--- config.mk ---
export PLATFORM = ihp-sg13g2
export DESIGN_NAME = bus_timer_slave
export DESIGN_NICKNAME = d
export VERILOG_FILES = /design/src/rtl/bus_timer_slave_pkg.sv /design/src/rtl/bus_timer_slave_handshake.sv /design/src/rtl/bus_timer_slave.sv
export SDC_FILE = /design/constraint.sdc
export NUM_CORES = 1
export LEC_CHECK = 0
export ABC_AREA = 1
export BUFFER_PORTS_ARGS = -buffer_cell sg13g2_buf_2
export CORE_UTILIZATION = 55
export DETAILED_ROUTE_END_ITERATION = 7
export PLACE_DENSITY = 0.79
export RECOVER_POWER = 50
export SETUP_SLACK_MARGIN = 0.4
export SLEW_MARGIN = 10
export SYNTH_ARGS = -nofsm -noshare
export SYNTH_HDL_FRONTEND = slang
export SYNTH_HIERARCHICAL = 1
export SYNTH_SLANG_ARGS = --single-unit
--- constraint.sdc ---
create_clock -name clk -period 2.9 [get_ports clk]
set_clock_uncertainty 0.2 [all_clocks]
set_input_delay 0.58 -clock clk [delete_from_list [all_inputs] [get_ports clk]]
set_output_delay 0.58 -clock clk [all_outputs]
set_load 0.02 [all_outputs]
--- src/rtl/bus_timer_slave_pkg.sv ---
// Shared definitions for the bus timer slave: bus polarities, bus widths,
// register map, CTRL bit positions and handshake state encoding.
package bus_timer_slave_pkg;

  // Bus polarity values (active-low enable, read high).
  localparam logic ENABLE_  = 1'b0;
  localparam logic DISABLE_ = 1'b1;
  localparam logic READ     = 1'b1;
  localparam logic WRITE    = 1'b0;

  // Bus widths.
  localparam int WORD_ADDR_W = 30;
  localparam int WORD_DATA_W = 32;

  // Register indices, decoded from addr[1:0].
  localparam logic [1:0] BUS_TIMER_ADDR_CTRL    = 2'd0;
  localparam logic [1:0] BUS_TIMER_ADDR_INTR    = 2'd1;
  localparam logic [1:0] BUS_TIMER_ADDR_EXPR    = 2'd2;
  localparam logic [1:0] BUS_TIMER_ADDR_COUNTER = 2'd3;

  // CTRL bit positions.
  localparam int BUS_TIMER_CTRL_START    = 0;
  localparam int BUS_TIMER_CTRL_PERIODIC = 1;

  // Handshake state encoding.
  typedef enum logic [1:0] {
    BUS_TIMER_ST_IDLE = 2'd0,
    BUS_TIMER_ST_WAIT = 2'd1,
    BUS_TIMER_ST_ACK  = 2'd2
  } bus_timer_state_e;

  // Zero-extend a single status bit to a full data word.
  function automatic logic [WORD_DATA_W-1:0] bus_timer_zext1(input logic b);
    return {{(WORD_DATA_W-1){1'b0}}, b};
  endfunction

endpackage

--- src/rtl/bus_timer_slave_handshake.sv ---
// Reusable bus slave handshake: accepts a strobe while idle, inserts
// WAIT_CYCLES wait states, then pulses rdy_ low for one cycle.
// o_addr/o_rw/o_wr_data present the live bus fields on the accept cycle and
// the latched fields afterwards, so the datapath sees one consistent access.
module bus_slave_handshake
  import bus_timer_slave_pkg::*;
#(
  parameter int WAIT_CYCLES = 0,  // legal range 0..15
  parameter int DATA_W      = 32
) (
  input  logic              i_clk,
  input  logic              i_rst_n,
  input  logic              i_cs_,
  input  logic              i_as_,
  input  logic              i_rw,
  input  logic [1:0]        i_addr,
  input  logic [DATA_W-1:0] i_wr_data,
  output logic              o_accept,
  output logic              o_ack_next,
  output logic              o_rw,
  output logic [1:0]        o_addr,
  output logic [DATA_W-1:0] o_wr_data,
  output logic              o_rdy_
);

  localparam logic       LP_NO_WAIT   = (WAIT_CYCLES == 0);
  localparam logic [3:0] LP_WAIT_LOAD = (WAIT_CYCLES == 0) ? 4'd0 : 4'(WAIT_CYCLES - 1);

  bus_timer_state_e  r_state;
  logic [3:0]        r_wait_cnt;
  logic [1:0]        r_addr;
  logic              r_rw;
  logic [DATA_W-1:0] r_wr_data;
  logic              r_rdy_;
  logic              w_accept;
  logic              w_ack_next;

  assign w_accept   = (i_cs_ == ENABLE_) && (i_as_ == ENABLE_) && (r_state == BUS_TIMER_ST_IDLE);
  assign w_ack_next = (w_accept && LP_NO_WAIT) ||
                      ((r_state == BUS_TIMER_ST_WAIT) && (r_wait_cnt == 4'd0));

  assign o_accept   = w_accept;
  assign o_ack_next = w_ack_next;
  assign o_addr     = w_accept ? i_addr    : r_addr;
  assign o_rw       = w_accept ? i_rw      : r_rw;
  assign o_wr_data  = w_accept ? i_wr_data : r_wr_data;
  assign o_rdy_     = r_rdy_;

  // Accept/wait/ack state machine with registered rdy_ and latched access fields.
  always_ff @(posedge i_clk or negedge i_rst_n) begin
    if (!i_rst_n) begin
      r_state    <= BUS_TIMER_ST_IDLE;
      r_wait_cnt <= 4'd0;
      r_addr     <= 2'd0;
      r_rw       <= READ;
      r_wr_data  <= '0;
      r_rdy_     <= DISABLE_;
    end else begin
      r_rdy_ <= w_ack_next ? ENABLE_ : DISABLE_;
      case (r_state)
        BUS_TIMER_ST_IDLE: begin
          if (w_accept) begin
            r_addr    <= i_addr;
            r_rw      <= i_rw;
            r_wr_data <= i_wr_data;
            if (LP_NO_WAIT) begin
              r_state <= BUS_TIMER_ST_ACK;
            end else begin
              r_state    <= BUS_TIMER_ST_WAIT;
              r_wait_cnt <= LP_WAIT_LOAD;
            end
          end
        end
        BUS_TIMER_ST_WAIT: begin
          if (r_wait_cnt == 4'd0) begin
            r_state <= BUS_TIMER_ST_ACK;
          end else begin
            r_wait_cnt <= r_wait_cnt - 4'd1;
          end
        end
        BUS_TIMER_ST_ACK: r_state <= BUS_TIMER_ST_IDLE;
        default:          r_state <= BUS_TIMER_ST_IDLE;
      endcase
    end
  end

endmodule

--- src/rtl/bus_timer_slave.sv ---
// Memory-mapped interval timer slave: CTRL/INTR/EXPR/COUNTER registers,
// wait-stated bus handshake and an expiration interrupt.
// Optional feature macro: BUS_TIMER_IRQ_EN (INTR register and irq output);
// when undefined INTR reads 0, writes to it are dropped and irq stays 0.
module bus_timer_slave
  import bus_timer_slave_pkg::*;
#(
  parameter int WAIT_CYCLES = 0
) (
  input  logic                   clk,
  input  logic                   reset_,
  input  logic                   cs_,
  input  logic                   as_,
  input  logic                   rw,
  input  logic [WORD_ADDR_W-1:0] addr,
  input  logic [WORD_DATA_W-1:0] wrData,
  output logic [WORD_DATA_W-1:0] rdData,
  output logic                   rdy_,
  output logic                   irq
);

  logic                   w_accept;
  logic                   w_ack_next;
  logic                   w_rw;
  logic [1:0]             w_addr;
  logic [WORD_DATA_W-1:0] w_wr_data;
  logic                   w_unused_addr;
  logic                   w_wr_en;
  logic                   w_wr_ctrl;
  logic                   w_wr_expr;
  logic                   w_wr_cnt;
  logic                   w_cnt_ovr;
  logic                   w_expire;
  logic                   w_intr;
  logic [WORD_DATA_W-1:0] w_rd_mux;

  logic                   r_start;
  logic                   r_periodic;
  logic [WORD_DATA_W-1:0] r_expr;
  logic [WORD_DATA_W-1:0] r_counter;
  logic [WORD_DATA_W-1:0] r_rd_data;
  logic                   r_irq;

  // Only the low two address bits select a register.
  assign w_unused_addr = ^addr[WORD_ADDR_W-1:2];

  bus_slave_handshake #(
    .WAIT_CYCLES (WAIT_CYCLES),
    .DATA_W      (WORD_DATA_W)
  ) u_handshake (
    .i_clk      (clk),
    .i_rst_n    (reset_),
    .i_cs_      (cs_),
    .i_as_      (as_),
    .i_rw       (rw),
    .i_addr     (addr[1:0]),
    .i_wr_data  (wrData),
    .o_accept   (w_accept),
    .o_ack_next (w_ack_next),
    .o_rw       (w_rw),
    .o_addr     (w_addr),
    .o_wr_data  (w_wr_data),
    .o_rdy_     (rdy_)
  );

  // Writes commit on the accept edge.
  assign w_wr_en   = w_accept && (w_rw == WRITE);
  assign w_wr_ctrl = w_wr_en && (w_addr == BUS_TIMER_ADDR_CTRL);
  assign w_wr_expr = w_wr_en && (w_addr == BUS_TIMER_ADDR_EXPR);
  assign w_wr_cnt  = w_wr_en && (w_addr == BUS_TIMER_ADDR_COUNTER);

  // A CTRL or COUNTER write replaces this cycle's counter update, expiration included.
  assign w_cnt_ovr = w_wr_ctrl || w_wr_cnt;
  assign w_expire  = r_start && (r_counter == r_expr) && !w_cnt_ovr;

  // CTRL and EXPR registers; one-shot mode drops start on expiration.
  always_ff @(posedge clk or negedge reset_) begin
    if (!reset_) begin
      r_start    <= 1'b0;
      r_periodic <= 1'b0;
      r_expr     <= '0;
    end else begin
      if (w_wr_ctrl) begin
        r_start    <= w_wr_data[BUS_TIMER_CTRL_START];
        r_periodic <= w_wr_data[BUS_TIMER_CTRL_PERIODIC];
      end else if (w_expire && !r_periodic) begin
        r_start <= 1'b0;
      end
      if (w_wr_expr) begin
        r_expr <= w_wr_data;
      end
    end
  end

  // Counter: bus write first, then hold on CTRL write, then expire/increment.
  always_ff @(posedge clk or negedge reset_) begin
    if (!reset_) begin
      r_counter <= '0;
    end else if (w_wr_cnt) begin
      r_counter <= w_wr_data;
    end else if (w_wr_ctrl) begin
      r_counter <= r_counter;
    end else if (w_expire) begin
      r_counter <= '0;
    end else if (r_start) begin
      r_counter <= r_counter + 32'd1;
    end
  end

`ifdef BUS_TIMER_IRQ_EN
  logic w_wr_intr;
  logic r_intr;

  assign w_wr_intr = w_wr_en && (w_addr == BUS_TIMER_ADDR_INTR);
  assign w_intr    = r_intr;

  // INTR status bit: expiration sets it and beats a simultaneous bus write.
  always_ff @(posedge clk or negedge reset_) begin
    if (!reset_) begin
      r_intr <= 1'b0;
    end else if (w_expire) begin
      r_intr <= 1'b1;
    end else if (w_wr_intr) begin
      r_intr <= w_wr_data[0];
    end
  end

  // irq is the INTR bit, re-registered.
  always_ff @(posedge clk or negedge reset_) begin
    if (!reset_) begin
      r_irq <= 1'b0;
    end else begin
      r_irq <= r_intr;
    end
  end
`else
  assign w_intr = 1'b0;

  // Interrupt disabled: irq held low.
  always_ff @(posedge clk or negedge reset_) begin
    if (!reset_) begin
      r_irq <= 1'b0;
    end else begin
      r_irq <= 1'b0;
    end
  end
`endif

  // Register read multiplexer.
  always_comb begin
    w_rd_mux = '0;
    case (w_addr)
      BUS_TIMER_ADDR_CTRL:    w_rd_mux = {{(WORD_DATA_W-2){1'b0}}, r_periodic, r_start};
      BUS_TIMER_ADDR_INTR:    w_rd_mux = bus_timer_zext1(w_intr);
      BUS_TIMER_ADDR_EXPR:    w_rd_mux = r_expr;
      BUS_TIMER_ADDR_COUNTER: w_rd_mux = r_counter;
      default:                w_rd_mux = '0;
    endcase
  end

  // Read data is captured on the edge entering ACK and is zero otherwise.
  always_ff @(posedge clk or negedge reset_) begin
    if (!reset_) begin
      r_rd_data <= '0;
    end else if (w_ack_next && (w_rw == READ)) begin
      r_rd_data <= w_rd_mux;
    end else begin
      r_rd_data <= '0;
    end
  end

  assign rdData = r_rd_data;
  assign irq    = r_irq;

endmodule

==> reports/metrics.yaml, run 1 <==
grt.total_usage_pct: 10.8
hpwl_mm: 18.4
antenna_found_initial: 0
path_max_fanout: 4
viasPerCell: 6.57
setup_viol: 0
synth_comb_area_leader: "simple AND/OR/NAND/NOR gates"
synthCells: 724
final_common_cell: "buf_1"
powerDensity_mw_per_mm2: 459
max-cap-violations: 0
tap_cells: 0
synth-seq-cells: 135
grt_max_degree: 17
critPathMaxStageDelay_ns: 0.22
violations: "fanout limit"
utilization_pct: 71.9
slew_headroom_pct: 85.6
die-area_mm2: 0.0334
layout_common_cells: "buf_1, nand2_1, dfrbpq_1, buf_2"
min_to: "u_handshake/r_wr_data[15]$_DFFE_PN0N_"
tns_ns: 0
r2r-end: "r_counter[11]$_DFFE_PN0P_"
grt-ovfl-total: 0
route.antenna.remaining_nets: 0
rsz0062_at_grt: "yes"
grt_first_pass_wirelength_mm: 41.8
synthMuxAreaShare_pct: 3.47
dp.cells: 849
cts_num_sinks: 135
r2r_setup_slack_ns: 0.03
place_congestion: 0.534
start_util_pct: 56.8
period_needed_ns: 2.87
synth_nets: 791
grt_pass1_vias: 6346
worst_slew_pin_slew_ns: 0.360
cts_tree: "done"
rows: 38
cpMaxStageDelayCell: "dfrbpq_2"
synth_ff_type: "dfrbpq_1"
die_x_um: 183
top_usage_layer: "Metal2"
critPathRequiredTime_ns: 2.93
antenna_cells: 0
critical_path_class: "reg2reg"
synth_cell_types: 32
hold_path.class: "reg2reg"
grt_use_metal2_pct: 27.1
crit_top_cell: "buf_1"
endpoint_kind: "flop"
min-delay-start: "u_handshake/r_wr_data[15]$_DFFE_PN0N_"
reg2reg_depth: 31
drtIter0Drc: 502
drv_fanout: 1
drive_above_1_share_pct: 19.4
drcViolationCount: 0
finalPower_mw: 6.99
timing.rr.start: "r_counter[2]$_DFFE_PN0P_"
port_buffers: 71
vias: 6535
crit_family: "buffers and inverters"
cts_root_buffer: "buf_8"
synthXorXnorAreaFrac_pct: 2.17
arrival_ns: 2.90
synthSimpleGateAreaFrac_pct: 21.6
wl_mm: 27.4
synth_area_per_cell_um2: 16.6
grtUsagemetal3_pct: 16.7
peakVddDrop_mv: 6.10
wl_per_cell_um: 27.6
yosys_warnings: 4
placed_area_mm2: 0.0129
drt-pass1-iter-count: 5
die_h_um: 183
synth_area_mm2: 0.0120
metal4_usage_pct: 0.645
clk_pin_slew_ns: 0.03
clkLatencyLatePin_ns: 0.38
report.final.slew_viol_count: 0
clock.fmax_ghz: 0.349
io_pins: 101
cts_htree_levels: 5
fin_crit_sh_pct: 98.9
yosysSeqAreaShare_pct: 55.0
status: "finished, violations left"
cts_max_path_buffers: 3
final_cells: 994
design_area_mm2: 0.0152
cts_made_buffers: 49
synth_compound_area_share_pct: 11.0
startpoint_type: "flop"
path_buf_inv: 23
holdPathStages: 2
final_nets: 1055
worst-path-stages: 31
area_delta_synth_final_pct: 26.5
core_area_mm2: 0.0212
p_leak_nw: 501
final_hold_viol_count: 0
-- cell families after synthesis --
family          Yosys count
buf+inv                 105
compound gates          129
simple gates            313
mux                      23
xor+xnor                 18
other cells               1
flops                   135
-- tightest hold or removal path: cells and delay by family (launching register included) --
kind / cells / cell delay, ns
DFF: 1 / 0.17
and+or+nand+nor: 2 / 0.08
-- cell type report --
cell class	instances	area (µm²)
Clock buffer	50	1510
Tie cell	1	7.26
Timing Repair Buffer	254	2060
Multi-Input combinational cell	483	4600
Fill cell	910	5950
Clock inverter	7	38.1
Inverter	64	379
Sequential cell	135	6620
-- flip-flops by register name, summed over array words and instances, names as in the netlist --
name                   count
r_counter                 32
r_expr                    32
rdData                    32
u_handshake/r_wr_data     32
u_handshake/r_addr         2
r_periodic                 1
r_start                    1
u_handshake/o_rdy_         1
u_handshake/r_rw           1
u_handshake/r_state        1
-- synthesized netlist by cell type (4+ instances only) --
library cell | count | area [µm²]
a22oi_1 | 66 | 716
dfrbpq_1 | 135 | 6610
o21ai_1 | 20 | 181
a21oi_1 | 36 | 327
mux2_1 | 23 | 417
buf_1 | 27 | 196
nor4_1 | 4 | 43.5
nor2_1 | 69 | 501
buf_8 | 7 | 165
nand4_1 | 10 | 109
nand2_1 | 127 | 922
xor2_1 | 10 | 145
inv_2 | 6 | 43.5
nor2b_1 | 4 | 36.3
buf_2 | 4 | 36.3
nand2b_1 | 5 | 45.4
nand3_1 | 61 | 553
xnor2_1 | 8 | 116
inv_1 | 58 | 316
nand2_2 | 21 | 229
nor3_2 | 6 | 98.0
a221oi_1 | 5 | 72.6
-- metrics by stage --
stage,worst slack [ns],hold slack [ns]
after CTS,0.278,0.0817
final,0.0316,0.0850
after global routing,-0.127,0.0965
after floorplan,0.260,0.0639
after global placement,0.159,0.0729
after detailed placement,0.0654,0.0754
-- report_power, final --
part / internal (mW) / switching, mW
combinational: 0.548 / 0.740
sequential: 3.09 / 0.282
clock: 1.64 / 0.684
total: 5.28 / 1.71
-- how the worst max path moves through the flow --
stage,start,to
floorplan,r_counter[1]$_DFFE_PN0P_,r_counter[31]$_DFFE_PN0P_
global placement,as_,r_counter[5]$_DFFE_PN0P_
detailed placement,as_,r_counter[23]$_DFFE_PN0P_
CTS,r_counter[0]$_DFFE_PN0P_,r_counter[31]$_DFFE_PN0P_
global route,r_counter[0]$_DFFE_PN0P_,r_counter[11]$_DFFE_PN0P_
finish,r_counter[2]$_DFFE_PN0P_,r_counter[11]$_DFFE_PN0P_
-- metal layers --
metal   wire length [µm]  part of all wire [%]
Metal2             12700                    46
Metal3             12100                    44
Metal4              2670                   9.7
Metal5                20                 0.073
-- timing repair --
action                                  in CTS  in global routing
pin swaps                                   10                 21
gates cloned                                 0                  0
hold buffers                                 0                  0
setup buffers                               73                 15
gates resized for setup                      4                 42
endpoints found under the setup margin       9                 31
(Power assumes the default switching activity.)
==> run 2, diff against run 1 <==
ABC_AREA = unset   (was 1)
CTS_CLUSTER_SIZE = 4   (was unset)
PLACE_DENSITY = 0.78   (was 0.79)
==> run 2 against run 1 <==
Effect of this change: largest power group unchanged; critical endpoint is now r_expr[28]$_DFFE_PN0P_; maximum frequency is 23% higher; critical path type is now in2reg; sequential cell count did not move; cell count is 18% lower; first-iteration DRC count decreased by 27%; die area up 7.3%; the run still ends with fanout limit unresolved; non-clock buffer count down 104.
==> reports/metrics.yaml, run 2 <==
status: "finished, violations left"
violations: "fanout limit"
r2r_setup_slack_ns: 0.65
critPathMaxStageDelay_ns: 0.25
drtIter0Drc: 364
synth_area_mm2: 0.0131
endpoint_kind: "flop"
p_leak_nw: 629
tns_ns: 0
synth_nets: 747
worst_slew_pin_slew_ns: 0.372
place_congestion: 0.487
cts_made_buffers: 49
drt-pass1-iter-count: 4
drcViolationCount: 0
area_delta_synth_final_pct: 14.3
drv_fanout: 1
grt-ovfl-total: 0
postCtsSetupBuffers: 0
setup_viol: 0
yosysTopAreaCell: "dfrbpq_1"
ctsHoldBuffers: 0
fin_crit_sh_pct: 80.6
synth_comb_area_leader: "simple AND/OR/NAND/NOR gates"
vias: 5442
die-area_mm2: 0.0359
arrival_ns: 2.38
cts_resized: 0
grt_max_degree: 17
viasPerCell: 6.64
grt.total_usage_pct: 9.16
io_pins: 101
cts_num_sinks: 135
start_util_pct: 56.3
critPathRequiredTime_ns: 2.94
tap_cells: 0
die_h_um: 189
r2r-end: "r_expr[28]$_DFFE_PN0P_"
n_fill_cell: 1108
min_to: "u_handshake/r_state[1]$_DFFE_PN0P_"
final_common_cell: "dfrbpq_1"
slew_headroom_pct: 85.1
layout_common_cells: "dfrbpq_1, mux2_1, buf_1, buf_2, nand2_1"
grt_first_pass_wirelength_mm: 38.1
wl_per_cell_um: 29.2
critical_path_class: "in2reg"
path_cells: "buf_1, nor3_2, mux2_1, nor2b_1, and2_1, nor2b_1, buf_2, buf_1, mux2_1"
powerDensity_mw_per_mm2: 461
grt_pass1_vias: 5625
yosysSeqAreaShare_pct: 50.4
synth_cell_types: 35
final_nets: 881
clock.fmax_ghz: 0.428
synth_compound_area_share_pct: 5.39
reg2reg_depth: 8
synth_area_per_cell_um2: 19.3
rsz0062_at_grt: "no"
regArea_mm2: 0.00661
multi_input_area_mm2: 0.00559
synth-seq-cells: 135
route.antenna.remaining_nets: 0
cts_tree: "done"
min-delay-start: "u_handshake/r_state[1]$_DFFE_PN0P_"
hold_path.class: "reg2reg"
synthSimpleGateAreaFrac_pct: 17.0
synthMuxAreaShare_pct: 15.0
netlist_top_cells_area: "dfrbpq_1, mux2_1, xor2_1, nand2b_1, nand2_1"
synth_ff_type: "dfrbpq_1"
holdWs_ns: 0.0701
report.final.slew_viol_count: 0
yosysMostFrequentCell: "dfrbpq_1"
port_buffers: 71
startpoint_type: "input port"
synthCells: 680
cts_max_path_buffers: 3
max-cap-violations: 0
holdPathStages: 1
wl_metal2_mm: 13.3
timing.rr.start: "u_handshake/r_state[1]$_DFFE_PN0P_"
setup_ws_ns: 0.563
route.metal4.wl_um: 733
period_needed_ns: 2.34
wl_mm: 23.9
synth_top_area_share_pct: 50.4
hpwl_mm: 17.9
final_hold_viol_count: 0
drive_above_1_share_pct: 14.2
path_buf_inv: 3
crit_family: "simple AND/OR/NAND/NOR gates"
cpMaxStageDelayCell: "nor3_2"
clkLatencyLatePin_ns: 0.37
cts_root_buffer: "buf_8"
synthXorXnorAreaFrac_pct: 5.20
synth_commonest_cells: "dfrbpq_1, mux2_1, nand2_1"
antenna_found_initial: 0
core_area_mm2: 0.0233
clk_pin_slew_ns: 0.03
path_max_fanout: 8
dr_wl_metal3_mm: 9.84
peakVddDrop_mv: 4.84
rows: 40
antenna_cells: 0
dpl_worst_slack_ns: 0.217
yosys_warnings: 4
cts_htree_levels: 5
die_x_um: 189
run 2: area by class of cell:
cell class | count | area share (%)
flip-flops and latches | 135 | 44.1
multi-input cells | 467 | 37.3
clock buffers | 49 | 10.0
repair buffers | 150 | 7.94
inverters | 10 | 0.363
clock inverters | 7 | 0.254
tie cells | 1 | 0.0484
run 2: cell families (layout without fill, tap and decap cells):
family	after synthesis	in the layout
XOR/XNOR	47	47
AO/OA/AOI/OAI	68	68
buffers and inverters	77	216
flip-flops	135	135
multiplexers	108	108
AND/OR/NAND/NOR	244	244
other	1	1
run 2: metrics by stage:
stage	std cells	utilization [%]	power, mW	cell area (µm²)
6_report	819	64.4	6.91	15000
5_1_grt	819	64.4	7.18	15000
4_1_cts	819	64.5	6.92	15000
3_5_place_dp	763	57.9	4.58	13500
3_3_place_gp	763	57.9	4.52	13500
2_1_floorplan	680	-	4.28	13100
run 2: how the worst max path moves through the flow:
| stage | start | end | slack, ns | depth (start not counted) |
|---|---|---|---|---|
| finish | cs_ | r_expr[28]$_DFFE_PN0P_ | 0.56 | 9 |
| detailed placement | cs_ | r_expr[28]$_DFFE_PN0P_ | 0.22 | 9 |
| global route | cs_ | r_counter[16]$_DFFE_PN0P_ | 0.40 | 10 |
| CTS | cs_ | r_expr[28]$_DFFE_PN0P_ | 0.58 | 9 |
| floorplan | cs_ | r_expr[22]$_DFFE_PN0P_ | 0.52 | 11 |
| global placement | cs_ | r_expr[30]$_DFFE_PN0P_ | 0.25 | 9 |
run 2: report_power, final:
group	total, mW	internal (mW)	switching (mW)
clock network	2.32	1.64	0.680
logic	1.14	0.582	0.560
registers	3.45	3.14	0.309
run 2: worst register-to-register path: cells and delay by family (launching register included):
kind	cells	stage delay [ns]
flops	1	0.19
simple gates	4	0.82
buf+inv	2	0.44
mux	2	0.47
run 2: routing by layer:
| metal | GRT usage (%) | up-vias | part of all wire [%] |
|---|---|---|---|
| Metal1 | - | 2730 | - |
| Metal2 | 24.5 | 2572 | 56 |
| Metal3 | 13.4 | 140 | 41 |
| Metal4 | 0.0124 | 0 | 3.1 |
| Metal5 | 0 | - | 0 |
==> run 3, diff against run 2 <==
clock period = 2.3 ns   (was 2.9 ns; I/O delays follow)
==> run 3 against run 2 <==
Effect of this change: design area grew 2.3%; the flow still finishes with violations (fanout limit); largest cell class unchanged; utilization grew 1.5 points; critical endpoint is now r_counter[26]$_DFFE_PN0P_; combinational power grew 29%; sequential power grew 26%.
==> reports/metrics.yaml, run 3 (synthesis gave the netlist of run 2 again) <==
antenna_found_initial: 0
route.antenna.remaining_nets: 0
p_leak_nw: 611
die-area_mm2: 0.0359
critical_path_class: "reg2reg"
antenna_cells: 0
die_x_um: 189
layout_common_cells: "dfrbpq_1, mux2_1, buf_1, buf_2, nand2_1"
place_congestion: 0.495
critPathRequiredTime_ns: 2.34
setup_viol: 0
cts_tree: "done"
core_area_mm2: 0.0233
drcViolationCount: 0
vias: 5501
grt.total_usage_pct: 9.00
worst_slew_pin_slew_ns: 0.296
io_pins: 101
tap_cells: 0
wl_mm: 23.9
grt_first_pass_wirelength_mm: 37.5
final_nets: 906
final_cells: 844
die_h_um: 189
wl_per_cell_um: 28.3
timing.rr.start: "u_handshake/r_state[1]$_DFFE_PN0P_"
crit_family: "buffers and inverters"
finalPower_mw: 8.73
tns_ns: 0
port_buffers: 71
critPathMaxStageDelay_ns: 0.21
path_cells: "nor3_1, buf_8, buf_1, nor2b_2, and3_1, buf_2, buf_1, buf_1, nand2_1, o21ai_1"
drt-pass1-iter-count: 5
slew_headroom_pct: 88.2
rows: 40
setup_ws_ns: 0.445
cts_made_buffers: 49
startpoint_type: "flop"
rsz0062_at_grt: "yes"
period_needed_ns: 1.85
cts_htree_levels: 5
clock.fmax_ghz: 0.539
cpMaxStageDelayCell: "and3_1"
drv_fanout: 1
cts_root_buffer: "buf_8"
startpoint: "u_handshake/r_state[1]$_DFFE_PN0P_"
violations: "fanout limit"
dp.cells: 776
clk_pin_slew_ns: 0.03
endpoint_kind: "flop"
report.final.slew_viol_count: 0
arrival_ns: 1.90
powerDensity_mw_per_mm2: 569
start_util_pct: 56.3
status: "finished, violations left"
area_delta_synth_final_pct: 17.0
cts_max_path_buffers: 3
fin_crit_sh_pct: 80.6
clkLatencyLatePin_ns: 0.38
hpwl_mm: 18.0
dpl_worst_slack_ns: 0.00931
final_common_cell: "dfrbpq_1"
min-delay-start: "cs_"
grt_max_degree: 17
max-cap-violations: 0
grt-ovfl-total: 0
cts_num_sinks: 135
viasPerCell: 6.52
grt_pass1_vias: 5574
path_buf_inv: 5
peakVddDrop_mv: 5.57
hold_path.class: "in2reg"
crit_top_cell: "buf_1"
utilization_pct: 65.9
drive_above_1_share_pct: 17.7
drtIter0Drc: 312
final_hold_viol_count: 0
path_max_fanout: 8
==> run 3: changes by cell type in the layout (fill, tap and decap cells not counted), moves of 2 or more <==
cell and delta:
nor2_1 -2, buf_2 +16, buf_1 -3, nor2_2 +2, buf_8 +2, buf_4 +9
==> run 3: final timing paths <==
| path | endpoint | slack (ns) | cells past startpoint |
|---|---|---|---|
| setup / recovery | r_counter[26]$_DFFE_PN0P_ | 0.45 | 10 |
| hold / removal | u_handshake/r_state[1]$_DFFE_PN0P_ | 0.02 | 2 |
| setup reg to reg | r_counter[26]$_DFFE_PN0P_ | 0.45 | 10 |
| hold reg to reg | u_handshake/r_state[1]$_DFFE_PN0P_ | 0.06 | 1 |
| max in group asynchronous | r_expr[29]$_DFFE_PN0P_ | 1.12 | 3 |
| min in group asynchronous | r_expr[12]$_DFFE_PN0P_ | 0.35 | 2 |
==> run 3: timing repair <==
item / CTS / global route
setup endpoints to repair: 21 / 30
hold endpoints to repair: 1 / 0
hold buffers: 1 / 0
setup buffers: 4 / 7
pin swaps: 1 / 4
resized for setup: 3 / 7
==> run 3: area by class of cell <==
class	instances	area (µm²)
Clock buffer	49	1500
Clock inverter	7	38.1
Fill cell	1111	7950
Inverter	10	54.4
Multi-Input combinational cell	467	5620
Sequential cell	135	6610
Tie cell	1	7.26
Timing Repair Buffer	175	1510
==> run 3: power by group <==
group          switching, mW  internal [mW]  total [mW]
registers              0.396           3.96        4.36
logic                  0.697          0.770        1.47
clock network          0.837           2.07        2.91
==> run 3: routing by layer <==
metal	up-vias	wire length (µm)	global-route usage, %
Metal5	-	34	0
Metal4	5	898	0.124
Metal3	171	10000	13.5
Metal2	2547	12900	23.5
Metal1	2778	-	-
==> run 3: metrics by stage <==
stage               cell area (µm²)  hold WS (ns)
floorplan                     13300        0.0453
global placement              13600        0.0613
detailed placement            13600        0.0615
CTS                           15300       0.00314
global route                  15300      -0.00588
finish                        15300        0.0193
